--- src/rtl/timer8254_pkg.sv ---
// Shared constants for the 8254 timer channel logic: control-word RW field
// encodings and the fixed count width.
package timer8254_pkg;

   localparam int COUNT_W = 16;

   localparam logic [1:0] RW_LATCH   = 2'b00;
   localparam logic [1:0] RW_LSB     = 2'b01;
   localparam logic [1:0] RW_MSB     = 2'b10;
   localparam logic [1:0] RW_LSB_MSB = 2'b11;

endpackage

--- src/rtl/count_output_latch.sv ---
// Output latch (OL) for one 8254 channel: freezes the live CE value on a
// counter-latch command and serves it byte-wise to bus reads in the order
// selected by the programmed RW field. Used only when COUNT_LATCH_EN is set.
module count_output_latch
   import timer8254_pkg::*;
#(
   parameter int WIDTH = 16
) (
   input  logic             clk,
   input  logic             reset,
   input  logic             prog_clr,
   input  logic [1:0]       rw_q,
   input  logic [WIDTH-1:0] ce_count,
   input  logic             latch_cmd,
   input  logic             rd_stb,
   output logic [7:0]       rd_data
);

   logic [WIDTH-1:0] ol_q, ol_d;
   logic             latched_q, latched_d;
   logic             rd_msb_q, rd_msb_d;

   logic [WIDTH-1:0] rd_src;
   logic             rd_sel_msb;
   logic             rd_final;

   // Read source/byte select and next-state for OL, latched flag, read pointer.
   always_comb begin
      rd_src     = latched_q ? ol_q : ce_count;
      rd_sel_msb = (rw_q == RW_MSB) || ((rw_q == RW_LSB_MSB) && rd_msb_q);
      rd_data    = rd_sel_msb ? rd_src[WIDTH-1:8] : rd_src[7:0];
      rd_final   = (rw_q != RW_LSB_MSB) || rd_msb_q;

      ol_d      = ol_q;
      latched_d = latched_q;
      rd_msb_d  = rd_msb_q;

      if (prog_clr) begin
         latched_d = 1'b0;
         rd_msb_d  = 1'b0;
      end else begin
         // The read sees the pre-latch source; a same-cycle latch lands after it.
         if (rd_stb) begin
            if (rw_q == RW_LSB_MSB) rd_msb_d = ~rd_msb_q;
            if (rd_final) latched_d = 1'b0;
         end
         // First latch wins: further commands are ignored until the read completes.
         if (latch_cmd && !latched_q) begin
            ol_d      = ce_count;
            latched_d = 1'b1;
         end
      end
   end

   // State registers with asynchronous reset.
   always_ff @(posedge clk or posedge reset) begin
      if (reset) begin
         ol_q      <= '0;
         latched_q <= 1'b0;
         rd_msb_q  <= 1'b0;
      end else begin
         ol_q      <= ol_d;
         latched_q <= latched_d;
         rd_msb_q  <= rd_msb_d;
      end
   end

endmodule

--- src/rtl/count_register_rw.sv ---
// Programmable 16-bit count register (CR) for one 8254 channel. Captures the
// initial count from the data bus in LSB, MSB or LSB-then-MSB form, strobes
// the counting element when a full count is written, and tracks null count.
// Define COUNT_LATCH_EN to add the counter-latch / read-back path.
module count_register_rw
   import timer8254_pkg::*;
#(
   parameter int               WIDTH       = 16,
   parameter logic [WIDTH-1:0] RESET_COUNT = '0
) (
   input  logic             clk,
   input  logic             reset,
   input  logic [7:0]       databus,
   input  logic             wr_stb,
   input  logic             mode_prog,
   input  logic [1:0]       rw_mode,
   input  logic             ce_loaded,
   output logic [WIDTH-1:0] initial_count,
   output logic             load_stb,
   output logic             null_count,
   output logic             wr_msb_next
`ifdef COUNT_LATCH_EN
   ,
   input  logic [WIDTH-1:0] ce_count,
   input  logic             latch_cmd,
   input  logic             rd_stb,
   output logic [7:0]       rd_data
`endif
);

   if (WIDTH != COUNT_W) begin : g_width_check
      $error("count_register_rw: WIDTH must be 16");
   end

   logic [1:0]       rw_q, rw_d;
   logic [WIDTH-1:0] cr_q, cr_d;
   logic             wr_msb_next_q, wr_msb_next_d;
   logic             load_stb_q, load_stb_d;
   logic             null_count_q, null_count_d;

   logic             prog_valid;
   logic             wr_accept;

   // Mode programming takes priority; otherwise steer the written byte by RW.
   always_comb begin
      prog_valid = mode_prog && (rw_mode != RW_LATCH);
      // Any control word in the same cycle, even a latch command, drops the write.
      wr_accept  = wr_stb && !mode_prog;

      rw_d          = rw_q;
      cr_d          = cr_q;
      wr_msb_next_d = wr_msb_next_q;
      load_stb_d    = 1'b0;
      null_count_d  = null_count_q;

      if (prog_valid) begin
         rw_d          = rw_mode;
         cr_d          = RESET_COUNT;
         wr_msb_next_d = 1'b0;
         null_count_d  = 1'b1;
      end else begin
         if (wr_accept) begin
            null_count_d = 1'b1;
            case (rw_q)
               RW_LSB: begin
                  cr_d       = {8'h00, databus};
                  load_stb_d = 1'b1;
               end
               RW_MSB: begin
                  cr_d       = {databus, 8'h00};
                  load_stb_d = 1'b1;
               end
               RW_LSB_MSB: begin
                  if (!wr_msb_next_q) begin
                     cr_d[7:0]     = databus;
                     wr_msb_next_d = 1'b1;
                  end else begin
                     cr_d[WIDTH-1:8] = databus;
                     wr_msb_next_d   = 1'b0;
                     load_stb_d      = 1'b1;
                  end
               end
               default: ;
            endcase
         end else if (ce_loaded) begin
            null_count_d = 1'b0;
         end
      end
   end

   // State registers with asynchronous reset.
   always_ff @(posedge clk or posedge reset) begin
      if (reset) begin
         rw_q          <= RW_LSB;
         cr_q          <= RESET_COUNT;
         wr_msb_next_q <= 1'b0;
         load_stb_q    <= 1'b0;
         null_count_q  <= 1'b1;
      end else begin
         rw_q          <= rw_d;
         cr_q          <= cr_d;
         wr_msb_next_q <= wr_msb_next_d;
         load_stb_q    <= load_stb_d;
         null_count_q  <= null_count_d;
      end
   end

   assign initial_count = cr_q;
   assign load_stb      = load_stb_q;
   assign null_count    = null_count_q;
   assign wr_msb_next   = wr_msb_next_q;

`ifdef COUNT_LATCH_EN
   count_output_latch #(
      .WIDTH (WIDTH)
   ) u_output_latch (
      .clk       (clk),
      .reset     (reset),
      .prog_clr  (prog_valid),
      .rw_q      (rw_q),
      .ce_count  (ce_count),
      .latch_cmd (latch_cmd),
      .rd_stb    (rd_stb),
      .rd_data   (rd_data)
   );
`endif

endmodule
--- config.mk ---
export PLATFORM = asap7
export DESIGN_NAME = count_register_rw
export DESIGN_NICKNAME = d
export VERILOG_FILES = /design/src/rtl/timer8254_pkg.sv /design/src/rtl/count_output_latch.sv /design/src/rtl/count_register_rw.sv
export SDC_FILE = /design/constraint.sdc
export NUM_CORES = 1
export LEC_CHECK = 0
export BUFFER_PORTS_ARGS = -buffer_cell BUFx2_ASAP7_75t_R
export CAP_MARGIN = 0
export CORE_MARGIN = 1
export CORE_UTILIZATION = 25
export CORNER = WC
export DETAILED_ROUTE_END_ITERATION = 10
export PLACE_DENSITY = 0.45
export SYNTH_ARGS = -nofsm -noshare
export SYNTH_HDL_FRONTEND = slang
export SYNTH_HIERARCHICAL = 1
export SYNTH_MINIMUM_KEEP_SIZE = 0
export SYNTH_SLANG_ARGS = --single-unit
export TNS_END_PERCENT = 20
--- constraint.sdc ---
# times in ps, capacitances in fF
create_clock -name clk -period 370 [get_ports clk]
set_clock_uncertainty 15 [all_clocks]
set_input_delay 18.5 -clock clk [delete_from_list [all_inputs] [get_ports clk]]
set_output_delay 18.5 -clock clk [all_outputs]
set_load 0.5 [all_outputs]
==> results.ini, run 1 <==
[place]
pre_cts_ws_ps=18.7
dp_cells=224
gp_congestion=0.494
dp_hpwl_um=277
portBuffers=33

[timing]
slew_headroom=0.519
drv_slew=0
hold_viol_final=0
period_share=0.969
setup_tns_ps=0
finalWorstSetupSlack_ps=11.6
setup-violations-final=0
fin_crit_ps=358
max_freq_mhz=2790
worstMarginPinSlew_ps=154
grt_setup_unrepaired=false

[die]
row_count=29
start_util=0.259
chipHeight_um=10.0
die-width_um=10.0
coreArea_sq_um=62.6
pin_count=34
dieArea_sq_um=101

[layout]
area_growth_pct=39.3
n_antenna_cell=0
fin_cells=248
drive_gt1_frac=0.447
finalNetCount=206
layout.cells.most_common_list=BUFx2 (60), INVx1 (23), DFFASRHQNx1 (21), TIEHIx1 (21), NOR2x1 (17)
layout_commonest_cell=BUFx2
post-route-util=0.361

[drt]
wl_um=355
topRoutingLayerUsed=M5
m2Wirelength_um=150
drt.antenna.violating_nets=0
drtIter0Drc=15
wl_per_cell_um=1.43
wl_m4_um=29
drc=0
drt_pass1_iterations=2
viasPerCell=5.04
dr_wl_m3_um=160
num_vias=1249

[yosys]
syn_inst=115
ys_seq_area_frac=0.491
synth.cell_area_sq_um=16.2
synth_cell_types=22
yosys_warnings=32
synth-seq-cells=21
syn_area_per_cell_sq_um=0.141

[clock_tree]
clk_latency_ps=70
clock_sinks=21
htreeDepth=1
cts_made_buffers=3
clockRootBuffer=BUFx2
cts_tree=done
clk_path_buf_depth=2
cts_resized=0
clkTransAtPathRegs_ps=57

[power_and_ir_drop]
power.density_nw_per_um2=4620
total_power_mw=0.104
vdd_drop_max_v=0.00139
p_leak_nw=223

[global_route]
grt_overflow=0
grt_pass1_vias=1216
grtUsageTotal=0.0459
grt_pass1_wl_um=581
grt_max_degree=19

[worst_setup_path]
worstPathRequired_ps=399
r2r_cells=3
cp_max_fo=9
crit_path_end_kind=flip-flop
start_kind=flip-flop
criticalPathCategory=flip-flop to flip-flop
arrival_ps=388

[job]
maxCapViolCount=0

[outcome]
outcome=completed

[worst_hold_path]
hp-class=primary input to asynchronous set/reset pin

==> critical path, cell delays in order, from the launching register on <==
cell and delay, ps:
DFFASRHQNx1 131, OR3x1 93, NAND2x2 53, AO21x2 39
==> routing by layer <==
layer  up-vias  global-route usage
M1         509                   -
M2         671               0.102
M3          51              0.0845
M4          18              0.0233
M5           0              0.0157
M6           0                   0
M7           -                   0
==> path summary, 6_finish.rpt <==
check                               endpoint   startpoint  slack [ps]
max                        initial_count[11]      rw_q[1]          12
min                         initial_count[2]        reset           6
max reg2reg                initial_count[11]      rw_q[1]          12
min reg2reg                      wr_msb_next  wr_msb_next          99
max in group asynchronous   initial_count[5]        reset         203
min in group clk            initial_count[9]   databus[1]           7
==> metrics by stage <==
step	hold slack [ps]	instance area [sq um]
2_1_floorplan	13.4	17.1
3_3_place_gp	45.6	20.8
3_5_place_dp	45.0	20.8
4_1_cts	2.58	22.6
5_1_grt	0.510	22.6
6_report	5.92	22.6
==> power by group <==
part	internal [mW]	switching [mW]	total, mW	leakage, nW
clock	0.00859	0.0160	0.0245	3.77
sequential	0.0423	0.00415	0.0464	43.2
combinational	0.0170	0.0161	0.0332	176
==> flip-flops by register name, indices dropped and copies added, names as in the netlist <==
name,count
rw_q,2
wr_msb_next,1
initial_count,16
null_count,1
load_stb,1
==> synth_stat cells <==
master       count  area share
BUFx6f           2       0.018
OA21x2           1      0.0063
INVx4            1      0.0054
AND4x1           8       0.050
BUFx2            1      0.0045
OR3x1            2       0.011
XNOR2x1          1       0.011
AO221x2          1      0.0099
INVx2            2      0.0072
DFFASRHQNx1     21        0.49
NOR2x1          17       0.092
AO21x1           2       0.011
AOI21x1          2       0.014
AO21x2          16        0.10
BUFx4f           1      0.0072
AND5x1           8       0.058
OA211x2          1      0.0072
BUFx3            1      0.0054
INVx1           23       0.062
NAND2x2          2       0.018
TIEHIx1          1      0.0027
OR4x2            1      0.0072
==> layout make-up <==
| cell class | count | area (sq um) |
|---|---|---|
| multi-input cells | 62 | 6.42 |
| fillers | 358 | 40.0 |
| clock buffers | 4 | 0.292 |
| tie cells | 21 | 0.919 |
| inverters | 26 | 1.21 |
| well taps | 58 | 1.69 |
| repair buffers | 56 | 4.08 |
| flip-flops and latches | 21 | 7.96 |
==> kinds of logic (layout without fill, tap and decap cells) <==
family                 Yosys count  count (layout)  synth area share
AND/OR/NAND/NOR                 38              38             0.236
XOR/XNOR                         1               1            0.0108
buffers and inverters           31              86             0.110
flip-flops                      21              21             0.491
other                            1              21           0.00270
AO/OA/AOI/OAI                   23              23             0.149
==> repair_timing <==
item | 4_1_cts | 5_1_grt
setup buffers | 0 | 0
hold endpoints to repair | 28 | 0
hold buffers | 20 | 0
endpoints found under the setup margin | 0 | 0
Note: power is estimated with default switching activity, not from simulation.
==> inputs of run 2 (changes only) <==
--- a/config.mk
+++ b/config.mk
@@ -8,10 +8,10 @@
 export BUFFER_PORTS_ARGS = -buffer_cell BUFx2_ASAP7_75t_R
 export CAP_MARGIN = 0
 export CORE_MARGIN = 1
-export CORE_UTILIZATION = 25
+export CORE_UTILIZATION = 42
 export CORNER = WC
 export DETAILED_ROUTE_END_ITERATION = 10
-export PLACE_DENSITY = 0.45
+export PLACE_DENSITY = 0.66
 export SYNTH_ARGS = -nofsm -noshare
 export SYNTH_HDL_FRONTEND = slang
 export SYNTH_HIERARCHICAL = 1
==> constraint.sdc (replaced) <==
# times in ps, capacitances in fF
create_clock -name clk -period 450 [get_ports clk]
set_clock_uncertainty 15 [all_clocks]
set_input_delay 22.5 -clock clk [delete_from_list [all_inputs] [get_ports clk]]
set_output_delay 22.5 -clock clk [all_outputs]
set_load 0.5 [all_outputs]
==> results.ini, run 2 (synthesized netlist as in run 1, its figures left out) <==
[layout]
n_antenna_cell=0  ; unchanged
post-route-util=0.600  ; +0.239
area_growth_pct=35.5
finalNetCount=203  ; -1.5%
layout_commonest_cell=BUFx2
drive_gt1_frac=0.439  ; -0.00887
layout.cells.most_common_list=BUFx2 (57), INVx1 (23), DFFASRHQNx1 (21), TIEHIx1 (21), NOR2x1 (17)
fin_cells=231  ; -6.9%
largest_register_ffs=16  ; unchanged

[worst_setup_path]
critPathTopFamily=flip-flops
critPathBufInv=1  ; +1
slowest_stage=DFFASRHQNx1
start_kind=flip-flop
criticalPathCategory=flip-flop to flip-flop
arrival_ps=408  ; +20 ps
r2r_cells=4  ; +1
slowest_delay_ps=124  ; -7 ps
cp_max_fo=10  ; +1
worstSetupPathDepth=4  ; +1
r2r_end=initial_count[9]
worstPathRequired_ps=479  ; +79 ps
r2r-start=rw_q[0]
crit_path_cell_trace=INVx2 > OA211x2 > NAND2x2 > AO21x2
crit_path_end_kind=flip-flop
r2r_slack_ps=71  ; +59 ps

[global_route]
grt_pass1_vias=1246  ; +2.5%
grtUsageTotal=0.0632  ; +0.0174
grt_pass1_wl_um=544  ; -6.4%
grt_overflow=0  ; unchanged
grt_max_degree=19  ; unchanged

[timing]
slew_headroom=0.235  ; -0.284
finalWorstSetupSlack_ps=70.7  ; +59.1 ps
period_share=0.843  ; -0.126
setup-violations-final=0  ; unchanged
hold_viol_final=0  ; unchanged
setup_tns_ps=0  ; unchanged
worstMarginPinSlew_ps=245  ; +90.9 ps
grt_setup_unrepaired=false
max_freq_mhz=2640  ; -5.5%
fin_crit_ps=379  ; +20.9 ps
drv_slew=0  ; unchanged

[worst_hold_path]
min-delay-start=databus[4]
hp-class=primary input to flip-flop
min_path_cells=4
min_to=initial_count[12]

[die]
pin_count=34  ; unchanged
chipHeight_um=8.21  ; -18%
die-width_um=8.21  ; -18%
row_count=22  ; -24%
coreArea_sq_um=36.6  ; -42%
dieArea_sq_um=67.4  ; -33%
start_util=0.443  ; +0.184

[power_and_ir_drop]
p_leak_nw=220  ; -1.2%
power.density_nw_per_um2=3840  ; -17%
total_power_mw=0.0843  ; -19%
vdd_drop_max_v=0.00136  ; -2.0%

[drt]
drt.antenna.violating_nets=0  ; unchanged
num_vias=1257  ; +0.64%
wl_um=321  ; -9.6%
drtIter0Drc=44  ; +29
wl_per_cell_um=1.39  ; -2.9%
viasPerCell=5.44  ; +8.0%
drc=0  ; unchanged
drt_pass1_iterations=2  ; unchanged

[clock_tree]
htreeDepth=1  ; unchanged
cts_tree=done
cts_setup_buffers=0  ; unchanged
clock_sinks=21  ; unchanged
clkTransAtPathRegs_ps=54  ; -3 ps
clockRootBuffer=BUFx2
clk_latency_ps=68  ; -2 ps
clk_path_buf_depth=2  ; unchanged
cts_made_buffers=3  ; unchanged

[place]
dp_cells=208  ; -7.1%
pre_cts_ws_ps=76.0  ; +57.3 ps
gp_congestion=0.484  ; -2.2%
portBuffers=33  ; unchanged
dp_hpwl_um=242  ; -13%

[outcome]
outcome=completed

[job]
maxCapViolCount=0  ; unchanged

-- run 2: area by class of cell --
class,count,area (sq um)
fill,208,14.6
sequential,21,7.96
multi-input combinational,62,6.42
timing repair buffer,53,3.86
tap,44,1.28
inverter,26,1.21
tie,21,0.919
clock buffer,4,0.292
-- run 2: routing by layer --
| layer | track usage | wire length [um] |
|---|---|---|
| M5 | 0.0271 | 16 |
| M6 | 0 | 0 |
| M3 | 0.130 | 156 |
| M2 | 0.130 | 115 |
| M4 | 0.0233 | 32 |
| M7 | 0 | 0 |
-- run 2: tightest hold or removal path, delay by kind of cell --
kind | cells | cell delay [ps]
AOI/OAI and AO/OA | 1 | 29
buffers and inverters | 2 | 52
and+or+nand+nor | 1 | 23
-- run 2: power breakdown --
group	switching, mW	leakage (nW)	internal (mW)
Sequential	0.00337	43.2	0.0348
Combinational	0.0131	173	0.0135
Clock	0.0124	3.77	0.00706
-- run 2: through the flow --
| step | hold WS, ps | cell area [sq um] |
|---|---|---|
| 2_1_floorplan | 17.4 | 17.1 |
| 3_3_place_gp | 50.2 | 20.3 |
| 3_5_place_dp | 51.5 | 20.3 |
| 4_1_cts | 3.19 | 21.9 |
| 5_1_grt | 6.86 | 21.9 |
| 6_report | 11.3 | 21.9 |
-- run 2: worst max-delay path by stage --
stage,startpoint,to
2_1_floorplan,rw_q[1],initial_count[10]
3_3_place_gp,rw_q[1],initial_count[11]
3_5_place_dp,rw_q[1],initial_count[11]
4_1_cts,rw_q[1],initial_count[1]
5_1_grt,rw_q[0],initial_count[9]
6_report,rw_q[0],initial_count[9]
-- run 2: repair_timing --
item | 4_1_cts | 5_1_grt
gates resized for setup | 0 | 0
hold buffers | 18 | 1
hold endpoints to repair | 34 | 1
==> inputs of run 3 (changes only) <==
==> constraint.sdc (replaced) <==
# times in ps, capacitances in fF
create_clock -name clk -period 380 [get_ports clk]
set_clock_uncertainty 15 [all_clocks]
set_input_delay 19 -clock clk [delete_from_list [all_inputs] [get_ports clk]]
set_output_delay 19 -clock clk [all_outputs]
set_load 0.5 [all_outputs]
==> results.ini, run 3 (synthesized netlist as in run 1, its figures left out) <==
[worst_hold_path]
hp-class=primary input to flip-flop

[clock_tree]
clock_sinks=21  ; unchanged
clockRootBuffer=BUFx2
clk_path_buf_depth=2  ; unchanged
cts_setup_buffers=0  ; unchanged
clkTransAtPathRegs_ps=59  ; +5 ps
clk_latency_ps=72  ; +4 ps
cts_tree=done
htreeDepth=1  ; unchanged
cts_made_buffers=3  ; unchanged

[timing]
hold_viol_final=0  ; unchanged
drv_slew=0  ; unchanged
setup-violations-final=0  ; unchanged
finalWorstSetupSlack_ps=22.7  ; -47.9 ps
period_share=0.940  ; +0.0972
setup_tns_ps=0  ; unchanged
slew_headroom=0.436  ; +0.201
worstMarginPinSlew_ps=181  ; -64.2 ps
max_freq_mhz=2800  ; +6.2%
grt_setup_unrepaired=false
holdWs_ps=3.03  ; -8.28 ps
fin_crit_ps=357  ; -22.1 ps

[drt]
num_vias=1293  ; +2.9%
m2Wirelength_um=117  ; +1.7%
wl_m4_um=40  ; +25%
drt.antenna.violating_nets=0  ; unchanged
wl_per_cell_um=1.40  ; +0.81%
drt_pass1_iterations=2  ; unchanged
dr_wl_m3_um=158  ; +1.3%
wl_um=332  ; +3.4%
viasPerCell=5.46  ; +0.26%
drtIter0Drc=56  ; +27%
drc=0  ; unchanged

[layout]
multi_input_area_sq_um=6.42  ; unchanged
layout_commonest_cell=BUFx2
seq_area_sq_um=7.96  ; unchanged
fin_cells=237  ; +2.6%
n_antenna_cell=0  ; unchanged
finalNetCount=209  ; +3.0%
post-route-util=0.616  ; +0.0156
num-fill-cells=204  ; -1.9%
drive_gt1_frac=0.456  ; +0.0175
layout.cells.most_common_list=BUFx2 (62), INVx1 (23), DFFASRHQNx1 (21), TIEHIx1 (21), NOR2x1 (17)
largest_register_ffs=16  ; unchanged
area_growth_pct=39.0

[worst_setup_path]
r2r-start=wr_msb_next
slowest_delay_ps=112  ; -12 ps
worstPathRequired_ps=412  ; -67 ps
arrival_ps=389  ; -19 ps
start_kind=flip-flop
endpoint=initial_count[15]
crit_path_end_kind=flip-flop
criticalPathCategory=flip-flop to flip-flop
crit_path_cell_trace=INVx1 > OR3x1 > NAND2x2 > AO21x2
r2r_slack_ps=23  ; -48 ps
r2r_cells=4  ; unchanged
cp-startpoint=wr_msb_next
r2r_end=initial_count[15]
slowest_stage=DFFASRHQNx1
cp_max_fo=9  ; -1

[global_route]
m3_usage=0.125  ; -0.00477
grtUsageTotal=0.0670  ; +0.00381
groute.layer.m4.usage=0.0264  ; +0.00307
grt.m2_usage=0.149  ; +0.0193
grt_pass1_wl_um=571  ; +5.0%
grt_pass1_vias=1254  ; +0.64%
grt_max_degree=19  ; unchanged
grt_overflow=0  ; unchanged
grt-busiest-layer=M2

[die]
pin_count=34  ; unchanged
coreArea_sq_um=36.6  ; unchanged
start_util=0.443  ; unchanged
chipHeight_um=8.21  ; unchanged
dieArea_sq_um=67.4  ; unchanged
row_count=22  ; unchanged
die-width_um=8.21  ; unchanged

[job]
maxCapViolCount=0  ; unchanged

[outcome]
outcome=completed

[place]
dp_hpwl_um=250  ; +3.5%
gp_congestion=0.500  ; +3.3%
dp_cells=211  ; +1.4%
pre_cts_ws_ps=30.9  ; -45.1 ps
portBuffers=33  ; unchanged

[power_and_ir_drop]
power.density_nw_per_um2=4850  ; +26%
p_leak_nw=229  ; +4.0%
vdd_drop_max_v=0.00172  ; +27%

## run 3: area by class of cell
cell class	instances	area share
repair buffers	59	0.191
tie cells	21	0.0408
well taps	44	0.0570
inverters	26	0.0538
flip-flops and latches	21	0.354
multi-input cells	62	0.285
clock buffers	4	0.0188
## run 3: worst max-delay path, delay by kind of cell (launching register included)
| family | cells | cell delay (ps) |
|---|---|---|
| buffers and inverters | 1 | 26 |
| AND/OR/NAND/NOR | 2 | 139 |
| AO/OA/AOI/OAI | 1 | 40 |
| flip-flops | 1 | 112 |
## run 3: worst min-delay path by stage
| stage | startpoint | slack, ps | endpoint | depth (start not counted) |
|---|---|---|---|---|
| detailed placement | rw_mode[0] | 47 | rw_q[0] | 2 |
| CTS | databus[7] | 3 | initial_count[15] | 4 |
| floorplan | mode_prog | 14 | rw_q[0] | 1 |
| global placement | rw_mode[0] | 47 | rw_q[0] | 2 |
| finish | databus[6] | 3 | initial_count[14] | 4 |
| global route | databus[1] | -0.4 | initial_count[9] | 4 |
## run 3: repair_timing
action,in CTS,in global routing
endpoints found under the hold margin,30,2
hold buffers,20,2
resized for setup,0,0
## run 3: per-stage QoR
step | cell area [sq um] | power [mW]
floorplan | 17.1 | 0.0670
global placement | 20.5 | 0.0754
CTS | 22.4 | 0.109
finish | 22.5 | 0.109
global route | 22.5 | 0.113
detailed placement | 20.5 | 0.0760
## run 3: report_power, final
| part | total, mW | switching, mW | internal, mW |
|---|---|---|---|
| clock | 0.0310 | 0.0160 | 0.0150 |
| combinational | 0.0328 | 0.0158 | 0.0169 |
| sequential | 0.0453 | 0.00407 | 0.0411 |
## run 3: per-layer routing
| metal | share of wire | up-vias |
|---|---|---|
| M4 | 0.12 | 18 |
| M7 | 0 | - |
| M1 | - | 516 |
| M3 | 0.48 | 80 |
| M2 | 0.35 | 679 |
| M6 | 0 | 0 |
| M5 | 0.048 | 0 |
